==> config.mk <==
export PLATFORM = asap7
export DESIGN_NAME = memory_arbiter
export DESIGN_NICKNAME = d
export VERILOG_FILES = /design/src/rtl/memory_arbiter.sv
export SDC_FILE = /design/constraint.sdc
export NUM_CORES = 1
export LEC_CHECK = 0
export ABC_AREA = 1
export BUFFER_PORTS_ARGS = -buffer_cell BUFx2_ASAP7_75t_R
export CAP_MARGIN = 20
export CELL_PAD_IN_SITES_DETAIL_PLACEMENT = 0
export CELL_PAD_IN_SITES_GLOBAL_PLACEMENT = 1
export CORE_ASPECT_RATIO = 2
export CORE_MARGIN = 2.5
export CORE_UTILIZATION = 30
export CORNER = TC
export CTS_CLUSTER_SIZE = 20
export DETAILED_ROUTE_END_ITERATION = 7
export GPL_TIMING_DRIVEN = 0
export PLACE_DENSITY_LB_ADDON = 0.12
export SLEW_MARGIN = 20
export SYNTH_ARGS = -nofsm -noshare
export SYNTH_HDL_FRONTEND = slang
export SYNTH_SLANG_ARGS = --single-unit
==> constraint.sdc <==
# times in ps, capacitances in fF
create_clock -name CLK -period 655 [get_ports CLK]
set_clock_uncertainty 15 [all_clocks]
set_input_delay 65.5 -clock CLK [delete_from_list [all_inputs] [get_ports CLK]]
set_output_delay 65.5 -clock CLK [all_outputs]
set_load 1 [all_outputs]
==> src/rtl/memory_arbiter.sv <==
// Single-ported RAM arbiter between instruction fetch and data access ports.
// Data has priority, but back-to-back contention alternates so fetch cannot starve.
//
//  state | meaning
//  IDLE  | no access in flight; arbitrate pending requests
//  IACC  | instruction read holding the RAM port, counting wait cycles
//  DACC  | data read or write holding the RAM port, counting wait cycles
module memory_arbiter #(
   parameter int LAT = 2,
   parameter int AW  = 32,
   parameter int DW  = 32
) (
   input  logic          CLK,
   input  logic          RST,
   input  logic          iREN,
   input  logic [AW-1:0] iaddr,
   output logic          ihit,
   output logic [DW-1:0] iload,
   input  logic          dREN,
   input  logic          dWEN,
   input  logic [AW-1:0] daddr,
   input  logic [DW-1:0] dstore,
   output logic          dhit,
   output logic [DW-1:0] dload,
   output logic          ramREN,
   output logic          ramWEN,
   output logic [AW-1:0] ramaddr,
   output logic [DW-1:0] ramstore,
   input  logic [DW-1:0] ramload
);

   typedef enum logic [1:0] {IDLE, IACC, DACC} state_t;

   localparam logic [3:0] LAT_C = 4'(LAT);

   state_t        state, state_nx;
   logic [3:0]    cnt;
   logic          last_d;
   logic          op_wr;
   logic [AW-1:0] addr_q;
   logic [DW-1:0] store_q;
   logic [DW-1:0] iload_q;
   logic [DW-1:0] dload_q;
   logic          dreq;
   logic          done;

   assign dreq = dREN | dWEN;
   assign done = (cnt == LAT_C);

   always_ff @(posedge CLK) begin
      if (RST) state <= IDLE;
      else     state <= state_nx;
   end

   always_comb begin
      state_nx = state;
      case (state)
         IDLE: begin
            if (dreq && iREN && last_d) state_nx = IACC;
            else if (dreq)              state_nx = DACC;
            else if (iREN)              state_nx = IACC;
         end
         IACC:    if (!iREN || done) state_nx = IDLE;
         DACC:    if (!dreq || done) state_nx = IDLE;
         default: state_nx = IDLE;
      endcase
   end

   // Hits are gated by RST so a reset landing on the completion cycle aborts cleanly.
   always_comb begin
      ihit   = (state == IACC) && iREN && done && !RST;
      dhit   = (state == DACC) && dreq && done && !RST;
      ramREN = (state == IACC) || ((state == DACC) && !op_wr);
      ramWEN = (state == DACC) && op_wr;
      iload  = ihit ? ramload : iload_q;
      dload  = dhit ? ramload : dload_q;
   end

   assign ramaddr  = addr_q;
   assign ramstore = store_q;

   always_ff @(posedge CLK) begin
      if (RST) begin
         cnt     <= 4'd0;
         last_d  <= 1'b0;
         op_wr   <= 1'b0;
         addr_q  <= '0;
         store_q <= '0;
         iload_q <= '0;
         dload_q <= '0;
      end else begin
         if (state == IDLE) begin
            cnt <= 4'd0;
            if (state_nx == IACC) begin
               addr_q <= iaddr;
            end else if (state_nx == DACC) begin
               addr_q  <= daddr;
               store_q <= dstore;
               op_wr   <= dWEN;
            end
         end else if (state_nx == IDLE) begin
            cnt <= 4'd0;
         end else if (!done) begin
            cnt <= cnt + 4'd1;
         end
         if (ihit) begin
            iload_q <= ramload;
            last_d  <= 1'b0;
         end
         if (dhit) begin
            dload_q <= ramload;
            last_d  <= 1'b1;
         end
      end
   end

endmodule

==> results.ini <==
[status]
outcome=finished, final reports clean

[die]
coreArea_um2=326
die_area_um2=552
dieWidth_um=17.9
fp_rows=94
die-height_um=30.8
io_pins=265
starting_density_of_the_core_pct=30.7

[pwr]
sequentialPowerShare_pct=36.2
power_switching_share_pct=26.8
largest_voltage_drop_on_the_vdd_net_uv=1730
netSwitchingPower_mw=0.206
power.static_leakage_nw=134
share_comb_of_total_power_pct=18.9
power.density_nw_per_um2=5460
clockPowerShare_pct=45.0
intPower_mw=0.564

[clock_network]
numCtsBuffers=17
cts_repair_resize_count=0
htree_levels=4
cts_num_sinks=136
cts_root_buf=BUFx8
tritoncts=built
clk-insertion-delay-late_ps=81
postCtsSetupBuffers=0
cts.clk_slew.worst_paths_ps=12
clk_path_buf_depth=2

[timing]
tns_ps=0
timing.max_slew.rel_slack_pct=75.5
worst-slew-pin-transition_ps=78.5
min_period_over_period_pct=65.7
drv_slew=0
rsz0062_at_grt=no
layout_min_cycle_time_ps=430
timing.final.setup_violations=0
fmax_ghz=2.33
fin_hold_viols=0

[setup_path]
worst-endpoint-required_ps=575
critPathSlowestCell=DFFHQNx1
timing.critical_path.arrival_ps=350
setup.worst_path.start_class=flip-flop
critPathMaxFanout=10
timing_worst_setup_path_type=flip-flop to output pin
timing.critical_path.slowest_cell_delay_ps=73
timing.critical_path.cells=NAND2x1, NOR2x2, AND2x4, BUFx6f, NAND2x1, NAND2x1, BUFx2
timing.critical_path.to_type=output pin
worst_path_most_repeated_cell=NAND2x1

[final_layout]
final.fill_count=1750
design.final.nets=1288
n_antenna_cell=0
final_util_pct=43.2
stdcell_area_um2=141
final-seq-area_um2=39.7
area_delta_synth_final_pct=41.1
final_layout_size_suffix_gt1_share_pct=46.7
multi_input_area_um2=51.2

[yosys]
ys_types=24
postSynthAreaPerCell_um2=0.133
netlist_instances=751
synth_top_area_cell=DFFHQNx1
postSynthNetCount=884
post_synth_main_area_contributors=DFFHQNx1 (40%), AOI21x1 (19%), NAND2x1 (13%), AO21x1 (5.5%), OAI21x1 (4.2%)
synthesis.yosys.warnings=1
syn-cell-area_um2=100
synth.top_cell.area_share_pct=39.7
seq_area_frac_synth_pct=39.7
synth.ff_latch_count=136

[global_route]
grt_util_all_layers_pct=6.76
global_route.usage.m3_pct=12.3
globalRoute.busiestLayer=M2
global_route.overflow_total=0
first_global_vias=7810
m4_usage_pct=5.77
grt_start_max_net_pins=17
first_pass_grt_wire_length_um=4570
m2_usage_pct=12.7

[drt]
drtPass1Iterations=4
antenna_violating_nets_post_route=0
routed_wl_um=3080
detailedRoute.firstIterationViolations=72
drt-vias-per-instance=5.78
post-route-drc-count=0
drt-wirelength-per-cell_um=2.27
dr_total_vias=7836

[placement]
io_buffer_count=263
post_dp_cell_area_um2=125
detailedPlacementHpwl_um=2530
routabilityCongestion=0.526

[run]
drv_cap=0

[hold_path]
hp-class=input pin to flip-flop

-- cell families after synthesis --
kind of cell    Yosys count  synth area share, %
compound gates          296                 32.2
flops                   136                 39.7
buf+inv                 125                 9.16
xor+xnor                  2                0.321
simple gates            192                 18.7
-- synth_stat cells --
cell type / n
AND2x2: 3
AND2x4: 2
AO21x1: 63
AO21x2: 3
AOI21x1: 162
BUFx12f: 3
BUFx2: 25
BUFx3: 3
BUFx4f: 9
BUFx6f: 13
DFFHQNx1: 136
INVx1: 66
INVx2: 2
INVx3: 1
INVx4: 3
NAND2x1: 147
NAND2x2: 23
NOR2x1: 11
NOR2x2: 4
NOR3x2: 1
OA21x2: 32
OAI21x1: 36
OR3x1: 1
XNOR2x2: 2
-- final timing paths --
path                  startpoint                  endpoint  slack (ps)  cells past startpoint
max          state[0]$_SDFF_PP0_                 dload[20]         225                      7
min                  ramload[22]    dload_q[22]$_SDFF_PP0_           4                      3
max reg2reg  state[0]$_SDFF_PP0_  ramaddr[18]$_SDFFE_PP0P_         357                      8
min reg2reg   op_wr$_SDFFE_PP0P_        op_wr$_SDFFE_PP0P_          44                      1
-- through the flow --
step	hold slack, ps	total power, mW	instances	setup WS (ps)
3_5_place_dp	44.7	0.416	1202	306
6_report	4.23	0.770	1356	225
5_1_grt	1.32	0.794	1356	204
4_1_cts	0.139	0.779	1356	219
2_1_floorplan	40.9	0.367	751	350
3_3_place_gp	43.2	0.415	1202	308
-- registers in the layout (all words and copies together) (netlist names) --
register	flops
cnt	4
dload_q	32
iload_q	32
last_d	1
op_wr	1
ramaddr	32
ramstore	32
state	2
-- final cells by class --
type / count / share of cell area, %
multi-input cells: 490 / 36.3
flip-flops and latches: 136 / 28.1
clock inverters: 6 / 0.403
well taps: 188 / 3.89
clock buffers: 26 / 4.92
inverters: 72 / 2.37
plain buffers: 53 / 4.12
repair buffers: 385 / 19.9
-- critical path, delay by kind of cell (launching register included) --
kind	cells	cell delay (ps)
buf+inv	2	48
simple gates	5	139
flops	1	73
-- power groups by stage --
stage | logic [mW] | registers, mW | clock network, mW
after floorplan | 0.0832 | 0.284 | 0
after global placement | 0.131 | 0.285 | 0
after detailed placement | 0.131 | 0.285 | 0
after CTS | 0.148 | 0.279 | 0.352
after global routing | 0.155 | 0.279 | 0.361
final | 0.145 | 0.278 | 0.346
-- metal layers --
metal	share of wire [%]	wire length, um
M2	36	1120
M3	43	1330
M4	15	477
M5	5.1	157
M6	0	0
M7	0	0
-- layout by cell type, fill, tap and decap left out, types with 4 or more instances in the layout --
master    count
NOR2x1       11
AOI21x1     162
OAI21x1      36
BUFx16f      16
NAND2x1     147
NOR2x2        4
OA21x2       32
BUFx4f       11
BUFx6f       13
AO21x1       63
NAND2x2      23
BUFx10        4
DFFHQNx1    136
BUFx2       412
INVx1        66
-- repair_timing --
action | CTS | global route
hold buffers | 122 | 0
hold endpoints to repair | 98 | 0
endpoints found under the setup margin | 0 | 0
No activity file was read; power rests on OpenSTA's default activity.
